File: src/rtl/seg_pkg.sv
// Seven-segment capture constants shared by the decoder and its lookup.
package seg_pkg;

    localparam int NUM_DIGITS = 4;

    // Active-low patterns (0 = lit), bit0=a .. bit5=f, bit6=g
    localparam logic [6:0] SEG_0     = 7'h40;
    localparam logic [6:0] SEG_1     = 7'h79;
    localparam logic [6:0] SEG_2     = 7'h24;
    localparam logic [6:0] SEG_3     = 7'h30;
    localparam logic [6:0] SEG_4     = 7'h19;
    localparam logic [6:0] SEG_5     = 7'h12;
    localparam logic [6:0] SEG_6     = 7'h02;
    localparam logic [6:0] SEG_7     = 7'h78;
    localparam logic [6:0] SEG_8     = 7'h00;
    localparam logic [6:0] SEG_9     = 7'h10;
    localparam logic [6:0] SEG_BLANK = 7'h7F;

endpackage

File: src/rtl/seg_to_bcd.sv
// Combinational pattern-to-BCD lookup; flags legal digits and the blank pattern.
module seg_to_bcd
    import seg_pkg::*;
(
    input  logic [6:0] seg_n,
    output logic [3:0] value,
    output logic       legal,
    output logic       blank
);

    // Table lookup; anything not listed is illegal with value forced to 0
    always_comb begin
        value = 4'd0;
        legal = 1'b1;
        blank = 1'b0;
        case (seg_n)
            SEG_0:     value = 4'd0;
            SEG_1:     value = 4'd1;
            SEG_2:     value = 4'd2;
            SEG_3:     value = 4'd3;
            SEG_4:     value = 4'd4;
            SEG_5:     value = 4'd5;
            SEG_6:     value = 4'd6;
            SEG_7:     value = 4'd7;
            SEG_8:     value = 4'd8;
            SEG_9:     value = 4'd9;
            SEG_BLANK: begin
                legal = 1'b0;
                blank = 1'b1;
            end
            default:   legal = 1'b0;
        endcase
    end

endmodule

File: src/rtl/seg_capture_decoder.sv
// Captures a multiplexed 4-digit seven-segment display and decodes it to BCD.
// A digit is accepted after its (an_n, seg_n) pair has been stable for
// STABLE_CYCLES registered cycles; long idle periods invalidate the capture.
module seg_capture_decoder
    import seg_pkg::*;
#(
    parameter int STABLE_CYCLES  = 4,
    parameter int TIMEOUT_CYCLES = 1024
) (
    input  logic                      clk,
    input  logic                      reset,
    input  logic [6:0]                seg_n,
    input  logic [3:0]                an_n,
    output logic [NUM_DIGITS*4-1:0]   digits,
    output logic [NUM_DIGITS-1:0]     digit_valid,
    output logic [NUM_DIGITS-1:0]     digit_err,
    output logic                      frame_valid
);

    localparam int DW = $clog2(STABLE_CYCLES + 1);
    localparam int IW = $clog2(TIMEOUT_CYCLES + 1);
    localparam logic [DW-1:0] DWELL_MAX = DW'(STABLE_CYCLES);
    localparam logic [IW-1:0] IDLE_MAX  = IW'(TIMEOUT_CYCLES);
    localparam logic [NUM_DIGITS-1:0] ALL_SEEN = '1;

    logic [3:0]            an_q, an_p;
    logic [6:0]            seg_q, seg_p;
    logic [DW-1:0]         dwell_cnt, dwell_nx;
    logic [IW-1:0]         idle_cnt, idle_nx;
    logic [NUM_DIGITS-1:0] seen, seen_upd, seen_nx;
    logic [NUM_DIGITS-1:0] an_sel;
    logic                  sel_valid, pair_same, commit, timeout;
    logic [3:0]            value;
    logic                  legal, blank;
    logic [NUM_DIGITS*4-1:0] digits_nx;
    logic [NUM_DIGITS-1:0] valid_nx, err_nx;
    logic                  frame_nx;

    // Single input register stage plus a copy of the previous registered pair
    always_ff @(posedge clk) begin
        if (reset) begin
            an_q  <= 4'hF;
            seg_q <= SEG_BLANK;
            an_p  <= 4'hF;
            seg_p <= SEG_BLANK;
        end else begin
            an_q  <= an_n;
            seg_q <= seg_n;
            an_p  <= an_q;
            seg_p <= seg_q;
        end
    end

    // Exactly one low enable is a selection; anything else counts as idle
    assign an_sel    = ~an_q;
    assign sel_valid = (an_sel != 4'd0) && ((an_sel & (an_sel - 4'd1)) == 4'd0);
    assign pair_same = ({an_q, seg_q} == {an_p, seg_p});

    seg_to_bcd u_lut (
        .seg_n (seg_q),
        .value (value),
        .legal (legal),
        .blank (blank)
    );

    // Dwell and idle counter next-state; commit fires only on the first arrival at the limit
    always_comb begin
        if (!sel_valid)
            dwell_nx = '0;
        else if (!pair_same)
            dwell_nx = DW'(1);
        else if (dwell_cnt == DWELL_MAX)
            dwell_nx = DWELL_MAX;
        else
            dwell_nx = dwell_cnt + DW'(1);

        if (sel_valid)
            idle_nx = '0;
        else if (idle_cnt == IDLE_MAX)
            idle_nx = IDLE_MAX;
        else
            idle_nx = idle_cnt + IW'(1);
    end

    assign commit   = sel_valid && (dwell_nx == DWELL_MAX) && (dwell_cnt != DWELL_MAX);
    assign timeout  = !sel_valid && (idle_nx == IDLE_MAX);
    assign seen_upd = seen | an_sel;

    // Output and seen-mask next-state for a commit or a timeout (never both)
    always_comb begin
        digits_nx = digits;
        valid_nx  = digit_valid;
        err_nx    = digit_err;
        seen_nx   = seen;
        frame_nx  = 1'b0;
        if (timeout) begin
            valid_nx = '0;
            err_nx   = '0;
            seen_nx  = '0;
        end else if (commit) begin
            for (int i = 0; i < NUM_DIGITS; i++) begin
                if (an_sel[i]) begin
                    if (legal)
                        digits_nx[4*i +: 4] = value;
                    valid_nx[i] = legal;
                    err_nx[i]   = ~legal & ~blank;
                end
            end
            if (seen_upd == ALL_SEEN) begin
                seen_nx  = '0;
                frame_nx = (err_nx == '0) && (valid_nx == ALL_SEEN);
            end else begin
                seen_nx = seen_upd;
            end
        end
    end

    // Counter state
    always_ff @(posedge clk) begin
        if (reset) begin
            dwell_cnt <= '0;
            idle_cnt  <= '0;
        end else begin
            dwell_cnt <= dwell_nx;
            idle_cnt  <= idle_nx;
        end
    end

    // Registered outputs and seen mask
    always_ff @(posedge clk) begin
        if (reset) begin
            digits      <= '0;
            digit_valid <= '0;
            digit_err   <= '0;
            seen        <= '0;
            frame_valid <= 1'b0;
        end else begin
            digits      <= digits_nx;
            digit_valid <= valid_nx;
            digit_err   <= err_nx;
            seen        <= seen_nx;
            frame_valid <= frame_nx;
        end
    end

endmodule

File: config.mk
export PLATFORM = asap7
export DESIGN_NAME = seg_capture_decoder
export DESIGN_NICKNAME = d
export VERILOG_FILES = /design/src/rtl/seg_pkg.sv /design/src/rtl/seg_to_bcd.sv /design/src/rtl/seg_capture_decoder.sv
export SDC_FILE = /design/constraint.sdc
export NUM_CORES = 1
export LEC_CHECK = 0
export BUFFER_PORTS_ARGS = -buffer_cell BUFx4_ASAP7_75t_R
export CAP_MARGIN = 30
export CELL_PAD_IN_SITES_DETAIL_PLACEMENT = 0
export CELL_PAD_IN_SITES_GLOBAL_PLACEMENT = 1
export CORE_MARGIN = 0.5
export CORE_UTILIZATION = 30
export CORNER = TC
export CTS_CLUSTER_SIZE = 28
export DETAILED_ROUTE_END_ITERATION = 10
export GPL_TIMING_DRIVEN = 0
export HOLD_SLACK_MARGIN = 12.0
export PLACE_DENSITY_LB_ADDON = 0.1
export SETUP_SLACK_MARGIN = 40.0
export SLEW_MARGIN = 5
export SYNTH_ARGS = -nofsm -noshare
export SYNTH_HDL_FRONTEND = slang
export SYNTH_SLANG_ARGS = --single-unit
File: constraint.sdc
# times in ps, capacitances in fF
create_clock -name clk -period 430 [get_ports clk]
set_input_delay 43 -clock clk [delete_from_list [all_inputs] [get_ports clk]]
set_output_delay 43 -clock clk [all_outputs]
set_load 10 [all_outputs]
# Yosys cells after proc, flatten, opt, wreduce, memory -nomap -nowiden
# Cells that the tools add are included.
# classes
add_sub_neg	3
n_eq_ne	18
muxes	33
bitwise_logic	9
reduce_logical	17
# ops
op	count
$pmux W4 S9	1
$eq A7 B7 Y1 const B	4
$mux W1	26
$eq A11 B11 Y1 const B	2
$mux W11	2
$eq A7 B5 Y1 const B	3
$reduce_and A4 Y1	4
$eq A7 B6 Y1 const B	2
$add A11 B1 Y11 const B	1
$eq A11 B11 Y1	1
$reduce_or A10 Y1	1
$mux W3	3
$eq A4 B4 Y1 const B	2
$logic_not A4 Y1	2
$eq A7 B2 Y1 const B	1
$logic_not A7 Y1	1
$eq A3 B3 Y1 const B	2
$logic_and A1 B1 Y1	5
$not A1 Y1	5
$and A4 B4 Y4	1
$mux W4	1
$not A4 Y4	1
$or A4 B4 Y4	1
$reduce_bool A4 Y1	1
7 further kinds	7
# totals
ff_bits	65
in_bits	13
output_inout_bits	25
wordCells	94

# Longest topological paths before layout
# Gate-level depths: netlist of run 1.
# depth
depth_word	13
depth_mapped	8
depth_no_buf	6

# Cells and area by module
# A second synthesis of run 1 with hierarchy kept.
# hier_totals
hier_cells	357
hier_area_um2	47.341
# by_module_without_submodules
mod	n_inst	cells_each	area_each_um2	seq_area_each_um2
seg_capture_decoder	1	328	44.192	18.954
seg_to_bcd	1	29	3.149	0.000

# Worst setup path after synthesis of run 1
# No wires, ideal clock.
# synth_path
kind	reg2reg
from	register seg_q[5]
to	register digits[15]
setup_ps	17.5
arrival_ps	297.6
required_ps	412.5
slack_ps	114.9
stages_incl_launch_ff	9
n_path_buf	2
synth_period_minus_slack_ps	315.1
path_cell_list	DFFHQNx1 > BUFx6f > OR3x1 > OR4x1 > OA211x2 > NAND2x1 > BUFx3 > AND4x1 > AO21x2
# synth_via
elab_chain_cells	7
elab_cells_between_ends	20
cone_classes	eq/ne (11); mux (4); reduce/logical (5)
# synth_rtl
item	line_no	rtl
from (decl)	seg_capture_decoder.sv:27	logic [6:0] seg_q, seg_p;
from (signal assigned)	seg_capture_decoder.sv:48	seg_q <= seg_n;
$eq A11 B11 Y1	seg_capture_decoder.sv:57	assign pair_same = ({an_q, seg_q} == {an_p, seg_p});
$mux W3	seg_capture_decoder.sv:70	else if (!pair_same)
$mux W3	seg_capture_decoder.sv:68	if (!sel_valid)
$eq A3 B3 Y1	seg_capture_decoder.sv:85	assign commit = sel_valid && (dwell_nx == DWELL_MAX) && (dwell_cnt != DWELL_MAX);
$logic_and A1 B1 Y1 (2 in a row)	seg_capture_decoder.sv:85	
$reduce_and A4 Y1 (no source line)	-	
to (signal assigned)	seg_capture_decoder.sv:138	digits <= digits_nx;
to (decl)	seg_capture_decoder.sv:14	output logic [NUM_DIGITS*4-1:0] digits,
# Parallel ways exist; a longest one is shown, timed or not.
# A chain may end at the register's enable or synchronous reset.

# Worst setup path after layout of run 1
# Same ends and word-level chain as after synthesis.

==> flow_metrics.env, run 1 <==
export IMPL_outcome="finished clean"
export IMPL_yosysSeqAreaShare=0.419
export IMPL_initial_core_util=0.305
export IMPL_post_place_cells=456
export IMPL_m3_length_um=396
export IMPL_crit_required_ps=481
export IMPL_synthToLayoutAreaGrowth_pct=19.9
export IMPL_cts_sinks=65
export IMPL_clock_path_buffers=2
export IMPL_grt_use_total=0.0634
export IMPL_grt_max_degree=11
export IMPL_rr_worst_depth=8
export IMPL_die_w_um=13.3
export IMPL_clk_pin_slew_worst_paths_ps=22
export IMPL_min_to="an_q[2]"
export IMPL_cts_buffers=9
export IMPL_ant_nets=0
export IMPL_yosys_top_cells_area="DFFHQNx1, NAND2x1, OA211x2"
export IMPL_min_period_ps=334
export IMPL_htreeDepth=3
export IMPL_crit_path_max_incr_delay_ps=61
export IMPL_cts_root_buf="BUFx4"
export IMPL_ios=38
export IMPL_cp_end_kind="flip-flop"
export IMPL_post_cts_resize_count=0
export IMPL_crit_path_cell_trace="BUFx6f > OR3x1 > OR4x1 > OA211x2 > NAND2x1 > BUFx3 > AND4x1 > AO21x2"
export IMPL_synth_cells=330
export IMPL_ir_drop_mv=1.64
export IMPL_avgViaCountPerCell=6.24
export IMPL_coreArea_um2=148
export IMPL_worstHoldStart="an_n[2]"
export IMPL_layout_commonest_cell="DFFHQNx1"
export IMPL_grt_pass1_wl_mm=1.37
export IMPL_hold_path_class="input port to flip-flop"
export IMPL_grt_overflow_total=0
export IMPL_wl_m4_um=47
export IMPL_drv_slew=0
export IMPL_synth_largest_area_cell="DFFHQNx1"
export IMPL_wl_m2_um=406
export IMPL_rows=45
export IMPL_vias=3014
export IMPL_drive_gt1_frac=0.422
export IMPL_hpwl_um=636
export IMPL_dieArea_um2=176
export IMPL_nFillCells=748
export IMPL_reg2reg_to="digits[15]"
export IMPL_grt_pass1_vias=2706
export IMPL_syn_area_per_cell_um2=0.137
export IMPL_p_total_mw=0.366
export IMPL_final_setup_viol_count=0
export IMPL_critical_path_class="flip-flop to flip-flop"
export IMPL_max_cap_viol_count=0
export IMPL_drt_initial_drc_count=64
export IMPL_layout_common_cells="DFFHQNx1, BUFx4, INVx1"
export IMPL_dieHeight_um=13.3
export IMPL_synth_seq_cells=65
export IMPL_r2r_start="seg_q[5]"
export IMPL_syn_nets=343
export IMPL_critPathLaunchType="flip-flop"
export IMPL_stdcell_count=483
export IMPL_final_hold_viol_count=0
export IMPL_finalSetupTns_ps=0
export IMPL_pwr_density_cell_mw_per_mm2=6750
export IMPL_cts_tree="done"
export IMPL_path_buf_inv=2
export IMPL_first_pass_iters=3
export IMPL_avgRoutedWirePerCell_um=1.80
export IMPL_yosys_warnings=1
export IMPL_fin_nets=401
export IMPL_relSlewSlack=0.790
export IMPL_synth_area_um2=45.2
export IMPL_antenna_cells=0
export IMPL_reg2reg_slack_ps=96
export IMPL_fin_skew_ps=3.86
export IMPL_min_path_cells=3
export IMPL_arrival_ps=385
export IMPL_fmax_ghz=3.00
export IMPL_wl_um=869
export IMPL_clk_latency_ps=63
export IMPL_synth_top_area_frac=0.419
export IMPL_worstPathMaxFanout=10
export IMPL_rsz0062_at_grt="no"
export IMPL_numPortBuffers=36
export IMPL_drc_errors=0
export IMPL_synth_distinct_cells=37
export IMPL_worstMarginPinSlew_ps=67.1
export IMPL_fin_crit_sh=0.776
export IMPL_power_leakage_nw=52.4
export IMPL_path_delay_family="simple AND/OR/NAND/NOR gates"
export IMPL_cpMaxStageDelayCell="DFFHQNx1"
export IMPL_gp_congestion=0.533
stage by stage:
| step | area (um2) | hold WS (ps) | util | setup slack [ps] |
|---|---|---|---|---|
| final | 54.3 | 25.0 | 0.366 | 96.1 |
| after detailed placement | 51.5 | 52.4 | 0.348 | 93.8 |
| after CTS | 54.3 | 23.1 | 0.366 | 93.8 |
| after global routing | 54.3 | 20.0 | 0.366 | 84.2 |
| after floorplan | 45.2 | 50.3 | - | 115 |
| after global placement | 51.5 | 52.0 | 0.348 | 94.1 |
power breakdown:
part | internal [mW] | leakage (nW) | switching (mW)
combinational | 0.0198 | 35.7 | 0.0199
clock | 0.0794 | 2.40 | 0.0630
sequential | 0.181 | 14.3 | 0.00270
Yosys cell counts, drive strengths merged:
master  instances
OAI21           5
AOI21           7
XOR2           14
AND3           13
AOI211          1
XNOR2           7
OR2            14
AND4           17
NAND2          26
AO21           21
AO31            1
NAND3           2
INV            39
BUF            20
OA221           1
OAI22           3
OR5             3
OA211          18
OR4            11
AND5            2
NOR3            2
OA21            7
NOR2            7
OR3            12
AND2           10
DFFHQN         65
AO22            2
registers in the layout, indices dropped and copies added (netlist names):
signal,cells
digits,16
idle_cnt,11
seg_p,7
seg_q,7
an_p,4
an_q,4
digit_err,4
digit_valid,4
seen,4
dwell_cnt,3
frame_valid,1
metal layers:
| metal | up-vias | share of wire | GRT usage |
|---|---|---|---|
| M4 | 27 | 0.054 | 0.0238 |
| M3 | 118 | 0.46 | 0.112 |
| M5 | 0 | 0.022 | 0.0211 |
| M7 | - | 0 | 0 |
| M2 | 1635 | 0.47 | 0.156 |
| M1 | 1234 | - | - |
| M6 | 0 | 0 | 0 |
final cells by class:
class	instances	area, um2	area share
Tap cell	90	2.62	0.0484
Sequential cell	65	19.0	0.349
Buffer	20	2.20	0.0406
Multi-Input combinational cell	206	22.4	0.413
Clock buffer	16	1.91	0.0352
Inverter	39	1.71	0.0314
Timing Repair Buffer	47	4.48	0.0825
repair_timing:
item                                    CTS  global route
endpoints found under the hold margin    11             0
setup buffers                             0             0
hold buffers                             11             0
endpoints found under the setup margin    0             0
cells by family after synthesis:
group | count (synthesis) | synth area share
compound gates | 66 | 0.167
xor+xnor | 21 | 0.0761
buf+inv | 59 | 0.0864
flops | 65 | 0.419
simple gates | 119 | 0.252
worst reg2reg max path, stage delays in order, from the launching register on:
cell and delay [ps]:
DFFHQNx1 61, BUFx6f 28, OR3x1 39, OR4x1 39, OA211x2 44, NAND2x1 20
BUFx3 29, AND4x1 38, AO21x2 24
how the worst max path moves through the flow:
stage	startpoint	cells past startpoint	to	slack, ps
global route	seg_q[5]	8	digits[15]	84
detailed placement	seg_q[5]	8	digits[15]	94
finish	seg_q[5]	8	digits[15]	96
CTS	seg_q[5]	8	digits[15]	94
global placement	seg_q[5]	8	digits[15]	94
floorplan	seg_q[5]	8	digits[15]	115
No activity file was read; power rests on OpenSTA's default activity.
==> run 2, diff against run 1 <==
--- a/config.mk
+++ b/config.mk
@@ -5,6 +5,7 @@
 export SDC_FILE = /design/constraint.sdc
 export NUM_CORES = 1
 export LEC_CHECK = 0
+export ABC_AREA = 1
 export BUFFER_PORTS_ARGS = -buffer_cell BUFx4_ASAP7_75t_R
 export CAP_MARGIN = 30
 export CELL_PAD_IN_SITES_DETAIL_PLACEMENT = 0
==> constraint.sdc (replaced) <==
# times in ps, capacitances in fF
create_clock -name clk -period 270 [get_ports clk]
set_input_delay 27 -clock clk [delete_from_list [all_inputs] [get_ports clk]]
set_output_delay 27 -clock clk [all_outputs]
set_load 10 [all_outputs]
==> run 2 against run 1 <==
  * The flow now finishes with violations (setup timing)
  * Critical path depth is 3 higher
  * Sequential power increased by 60%
  * Clock skew shrank 0.45 ps
  * Sequential cell count did not move
  * Total power is 54% higher
  * Via count increased by 10%
  * Worst hold slack lost 4.7 ps
  * Worst setup slack worse by 140 ps
  * Clock power grew 25%
  * Design area rose by 22%
  * Core utilization is 2.7 points higher
  * Largest power group unchanged
==> flow_metrics.env, run 2 <==
export IMPL_seqCellArea_um2=19.0
export IMPL_initial_core_util=0.304
export IMPL_gp_congestion=0.533
export IMPL_synth_largest_area_cell="DFFHQNx1"
export IMPL_cp_depth=11
export IMPL_drive_gt1_frac=0.402
export IMPL_crit_required_ps=327
export IMPL_grt_use_total=0.0665
export IMPL_fin_util=0.393
export IMPL_top_regs="digits (16), idle_cnt (11)"
export IMPL_power_leakage_nw=63.5
export IMPL_largest_reg_flops=16
export IMPL_min_path_cells=4
export IMPL_vias=3317
export IMPL_fin_crit_sh=1.15
export IMPL_multiInputGateArea_um2=29.0
export IMPL_worstMarginPinSlew_ps=92.9
export IMPL_fin_skew_ps=3.41
export IMPL_worstHoldStart="reset"
export IMPL_drc_errors=0
export IMPL_hold_path_class="input port to flip-flop"
export IMPL_grt_max_degree=11
export IMPL_nFillCells=841
export IMPL_min_period_ps=309
export IMPL_crit_path_max_incr_delay_ps=56
export IMPL_synth_cells=393
export IMPL_syn_nets=406
export IMPL_reg2reg_slack_ps=-39
export IMPL_coreArea_um2=169
export IMPL_synth_top_cells_by_count="NOR2x1, DFFHQNx1, NAND2x1"
export IMPL_fin_nets=521
export IMPL_clk_latency_ps=62
export IMPL_cpMaxStageDelayCell="DFFHQNx1"
export IMPL_drt_initial_drc_count=47
export IMPL_ios=38
export IMPL_cp_end_kind="flip-flop"
export IMPL_final_hold_viol_count=0
export IMPL_rows=48
export IMPL_grt_pass1_wl_mm=1.60
export IMPL_path_delay_family="simple AND/OR/NAND/NOR gates"
export IMPL_avgViaCountPerCell=5.47
export IMPL_numPortBuffers=37
export IMPL_worstPathMaxFanout=5
export IMPL_avgRoutedWirePerCell_um=1.61
export IMPL_ant_nets=0
export IMPL_arrival_ps=366
export IMPL_rsz0062_at_grt="yes"
export IMPL_synthArstFlopShare=0
export IMPL_first_pass_iters=4
export IMPL_layout_common_cells="DFFHQNx1, NAND2x1, NOR2x1"
export IMPL_cts_tree="done"
export IMPL_timing_final_ws_setup_ps=-39.2
export IMPL_synth_area_um2=51.2
export IMPL_yosysSeqAreaShare=0.370
export IMPL_cts_root_buf="BUFx4"
export IMPL_outcome="finished, violations left"
export IMPL_layout_commonest_cell="DFFHQNx1"
export IMPL_die_w_um=14.1
export IMPL_cp_common_cell="NOR2x2"
export IMPL_synth_seq_cells=65
export IMPL_wl_um=976
export IMPL_hpwl_um=707
export IMPL_yosys_warnings=1
export IMPL_drv_slew=0
export IMPL_synth_distinct_cells=34
export IMPL_ir_drop_mv=2.55
export IMPL_dieArea_um2=198
export IMPL_largest_register="digits"
export IMPL_critical_path_class="flip-flop to flip-flop"
export IMPL_dieHeight_um=14.1
export IMPL_path_buf_inv=2
export IMPL_crit_path_cell_trace="BUFx12 > XNOR2x2 > NAND3x1 > NOR2x1 > NAND2x2 > NOR2x2 > BUFx12f > NAND2x2 > NOR2x2 > NOR2x1 > NOR2x2"
export IMPL_synth_flop_cell="DFFHQNx1"
export IMPL_critPathLaunchType="flip-flop"
export IMPL_yosysMostFrequentCell="NOR2x1"
export IMPL_cts_sinks=65
export IMPL_yosys_top_cells_area="DFFHQNx1, NOR2x1, NAND2x1"
export IMPL_htreeDepth=3
export IMPL_violations="setup timing"
export IMPL_grt_overflow_total=0
export IMPL_reg2reg_to="digits[4]"
export IMPL_max_cap_viol_count=0
export IMPL_rr_worst_depth=11
export IMPL_pwr_density_cell_mw_per_mm2=8480
export IMPL_cts_buffers=9
export IMPL_synth_top_area_frac=0.370
export IMPL_relSlewSlack=0.710
export IMPL_synthToLayoutAreaGrowth_pct=29.5
export IMPL_clk_pin_slew_worst_paths_ps=20
export IMPL_dp_slack_ps=-72.8
export IMPL_min_to="dwell_cnt[1]"
export IMPL_antenna_cells=0
export IMPL_clock_path_buffers=2
export IMPL_grt_pass1_vias=3298
export IMPL_final_setup_viol_count=30
export IMPL_fmax_ghz=3.23
export IMPL_finalSetupTns_ps=-873
export IMPL_r2r_start="an_q[0]"
export IMPL_syn_area_per_cell_um2=0.130
## run 2: cell count changes after synthesis, sizes merged, moves of 9 or more
cell and change:
INV +16, AO21 -17, OR3 -9, NAND2 +43, AND4 -16, OA211 -16, XOR2 -12, NOR2 +66
OAI21 +17
## run 2: metrics by stage
stage	area, um2	power (mW)	hold WS, ps	std cells
after CTS	64.9	0.566	17.1	597
after global routing	66.3	0.582	17.3	606
after floorplan	51.4	0.361	37.1	393
final	66.3	0.562	20.4	606
after detailed placement	58.0	0.372	61.3	526
after global placement	58.0	0.372	61.0	526
## run 2: logic make-up (layout without fill, tap and decap cells)
kind of cell              count (synthesis)  after routing  share of synthesized area
xor gates and xnor gates                 14             14                     0.0444
buffers and inverters                    68            185                     0.0843
and+or+nand+nor                         195            195                      0.384
DFF                                      65             65                      0.370
AOI/OAI and AO/OA                        51             51                      0.117
## run 2: power by group
part           switching [mW]  internal, mW  total, mW
registers             0.00484         0.289      0.294
logic                  0.0431        0.0478     0.0909
clock network          0.0940        0.0836      0.178
total                   0.142         0.420      0.562
## run 2: worst max-delay path by stage
| stage | from | endpoint | slack (ps) |
|---|---|---|---|
| after detailed placement | an_q[0] | digits[7] | -73 |
| after floorplan | an_q[1] | digits[4] | -42 |
| after global routing | an_q[0] | digits[4] | -49 |
| after global placement | an_q[0] | digits[4] | -75 |
| final | an_q[0] | digits[4] | -39 |
| after CTS | an_q[0] | digits[7] | -36 |
## run 2: tightest hold or removal path: stages
cell and delay, ps:
BUFx2 13, BUFx4 25, OR2x2 22, NOR2x1 9
## run 2: cell type report
| type | instances | share of cell area |
|---|---|---|
| Buffer | 13 | 0.0281 |
| Tap cell | 96 | 0.0422 |
| Inverter | 55 | 0.0376 |
| Timing Repair Buffer | 104 | 0.149 |
| Clock buffer | 13 | 0.0202 |
| Sequential cell | 65 | 0.286 |
| Multi-Input combinational cell | 260 | 0.437 |
## run 2: timing repair
action	CTS	global route
hold buffers	23	0
pin swaps	31	34
endpoints found under the hold margin	13	0
resized for setup	13	10
cloned	2	0
setup endpoints to repair	42	42
setup buffers	33	9
## run 2: layer usage
layer,GRT usage,wire (um),vias up
M4,0.0276,44,26
M6,0,0,0
M2,0.147,424,1783
M1,-,-,1430
M5,0.0175,21,0
M7,0,0,-
M3,0.131,485,78
==> run 3, diff against run 2 <==
--- a/config.mk
+++ b/config.mk
@@ -18,6 +18,7 @@
 export GPL_TIMING_DRIVEN = 0
 export HOLD_SLACK_MARGIN = 12.0
 export PLACE_DENSITY_LB_ADDON = 0.1
+export REMOVE_ABC_BUFFERS = 1
 export SETUP_SLACK_MARGIN = 40.0
 export SLEW_MARGIN = 5
 export SYNTH_ARGS = -nofsm -noshare
==> run 3 against run 2 <==
  * First-iteration DRC count shrank 8.5%
  * Register-to-register slack gained 5 ps
  * Total power grew 2.0%
  * Final cell count shrank 0.17%
  * The run still ends with setup timing unresolved
  * Global-route usage shrank 0.16 points
  * Clock skew grew 0.43 ps
  * Die area is the same
  * Maximum frequency grew 1.6%
  * Critical path type unchanged
  * Via count shrank 0.15%
==> flow_metrics.env, run 3 (synthesis results as in run 2) <==
export IMPL_critPathLaunchType="flip-flop"
export IMPL_antenna_cells=0
export IMPL_grt_pass1_vias=3264
export IMPL_grt_use_total=0.0648
export IMPL_timing_final_ws_setup_ps=-34.3
export IMPL_numPortBuffers=37
export IMPL_clk_pin_slew_worst_paths_ps=22
export IMPL_largest_register="digits"
export IMPL_grt_overflow_total=0
export IMPL_drive_gt1_frac=0.422
export IMPL_ir_drop_mv=3.12
export IMPL_cpMaxStageDelayCell="DFFHQNx1"
export IMPL_dp_slack_ps=-149
export IMPL_rows=48
export IMPL_finalSetupTns_ps=-841
export IMPL_cts_root_buf="BUFx4"
export IMPL_min_period_ps=304
export IMPL_post_place_cells=513
export IMPL_power_switching_mw=0.149
export IMPL_drc_errors=0
export IMPL_fin_crit_sh=1.13
export IMPL_layout_common_cells="NOR2x1, NAND2x1, DFFHQNx1"
export IMPL_hold_path_class="input port to flip-flop"
export IMPL_worstPathMaxFanout=6
export IMPL_dieArea_um2=198
export IMPL_wl_um=956
export IMPL_htreeDepth=3
export IMPL_place_area_um2=55.9
export IMPL_clock_path_buffers=2
export IMPL_first_pass_iters=3
export IMPL_pwr_density_cell_mw_per_mm2=8650
export IMPL_final_hold_viol_count=0
export IMPL_p_sw_frac=0.260
export IMPL_crit_required_ps=320
export IMPL_stdcell_count=605
export IMPL_fmax_ghz=3.29
export IMPL_fin_util=0.393
export IMPL_holdWs_ps=14.6
export IMPL_gp_congestion=0.506
export IMPL_worstMarginPinSlew_ps=153
export IMPL_layout_commonest_cell="NOR2x1"
export IMPL_grt_pass1_wl_mm=1.55
export IMPL_coreArea_um2=169
export IMPL_initial_core_util=0.304
export IMPL_critical_path_class="flip-flop to flip-flop"
export IMPL_comb_power_share=0.149
export IMPL_cts_sinks=65
export IMPL_arrival_ps=354
export IMPL_ant_nets=0
export IMPL_top_regs="digits (16), idle_cnt (11)"
export IMPL_rsz0062_at_grt="yes"
export IMPL_dieHeight_um=14.1
export IMPL_outcome="finished, violations left"
export IMPL_avgRoutedWirePerCell_um=1.58
export IMPL_clk_latency_ps=63
export IMPL_synthToLayoutAreaGrowth_pct=29.5
export IMPL_max_cap_viol_count=0
export IMPL_violations="setup timing"
export IMPL_power_share_sequential=0.514
export IMPL_drt_initial_drc_count=43
export IMPL_intPower_mw=0.425
export IMPL_relSlewSlack=0.522
export IMPL_fin_nets=518
export IMPL_power_leakage_nw=63.6
export IMPL_crit_path_max_incr_delay_ps=65
export IMPL_final_setup_viol_count=32
export IMPL_fin_skew_ps=3.84
export IMPL_grt_max_degree=27
export IMPL_vias=3312
export IMPL_avgViaCountPerCell=5.47
export IMPL_cts_tree="done"
export IMPL_die_w_um=14.1
export IMPL_clockPowerShare=0.338
export IMPL_hpwl_um=671
export IMPL_crit_path_cell_trace="BUFx6f > XNOR2x2 > NAND3x1 > NOR2x1 > NAND2x2 > NOR2x2 > BUFx6f > NAND3x2 > OAI21x1 > NOR2x1"
export IMPL_ios=38
export IMPL_p_total_mw=0.574
export IMPL_largest_reg_flops=16
export IMPL_cts_buffers=9
export IMPL_reg2reg_slack_ps=-34
export IMPL_drv_slew=0
export IMPL_fin_area_um2=66.3
export IMPL_cp_end_kind="flip-flop"
run 3: timing repair:
action                                  CTS  global route
hold endpoints to repair                 20             0
setup buffers                            43            10
hold buffers                             23             0
pin swaps                                60            20
cloned                                    1             0
endpoints found under the setup margin   43            42
resized for setup                        27             8
run 3: final timing paths:
check                                  start      endpoint  depth (start not counted)
worst min register to register  digit_err[3]  digit_err[3]                          3
worst max-delay path                seg_q[3]    digits[12]                         10
worst min-delay path                   reset    digits[14]                          3
worst max register to register      seg_q[3]    digits[12]                         10
run 3: critical path, delay by kind of cell, from the launching register on:
| family | cells | cell delay (ps) |
|---|---|---|
| compound gates | 1 | 16 |
| xor+xnor | 1 | 35 |
| buf+inv | 2 | 51 |
| flops | 1 | 65 |
| simple gates | 6 | 118 |
run 3: power groups by stage:
stage | clock network, mW | logic [mW] | registers, mW
2_1_floorplan | 0 | 0.0444 | 0.309
3_3_place_gp | 0 | 0.0555 | 0.311
3_5_place_dp | 0 | 0.0556 | 0.311
4_1_cts | 0.200 | 0.0836 | 0.295
5_1_grt | 0.208 | 0.0897 | 0.295
6_report | 0.194 | 0.0852 | 0.295
run 3: final cells by class:
| type | instances | area [um2] |
|---|---|---|
| fill | 857 | 102 |
| multi-input combinational | 260 | 29.1 |
| sequential | 65 | 19.1 |
| timing repair buffer | 114 | 11.2 |
| tap | 96 | 2.80 |
| inverter | 55 | 2.49 |
| clock buffer | 13 | 1.39 |
| clock inverter | 2 | 0.146 |
run 3: metal layers:
| layer | part of all wire | up-vias | global-route usage | wire, um |
|---|---|---|---|---|
| M7 | 0 | - | 0 | 0 |
| M6 | 0 | 0 | 0 | 0 |
| M5 | 0.026 | 0 | 0.0171 | 25 |
| M4 | 0.040 | 30 | 0.0257 | 38 |
| M3 | 0.49 | 79 | 0.128 | 472 |
| M2 | 0.44 | 1779 | 0.145 | 420 |
| M1 | - | 1424 | - | - |
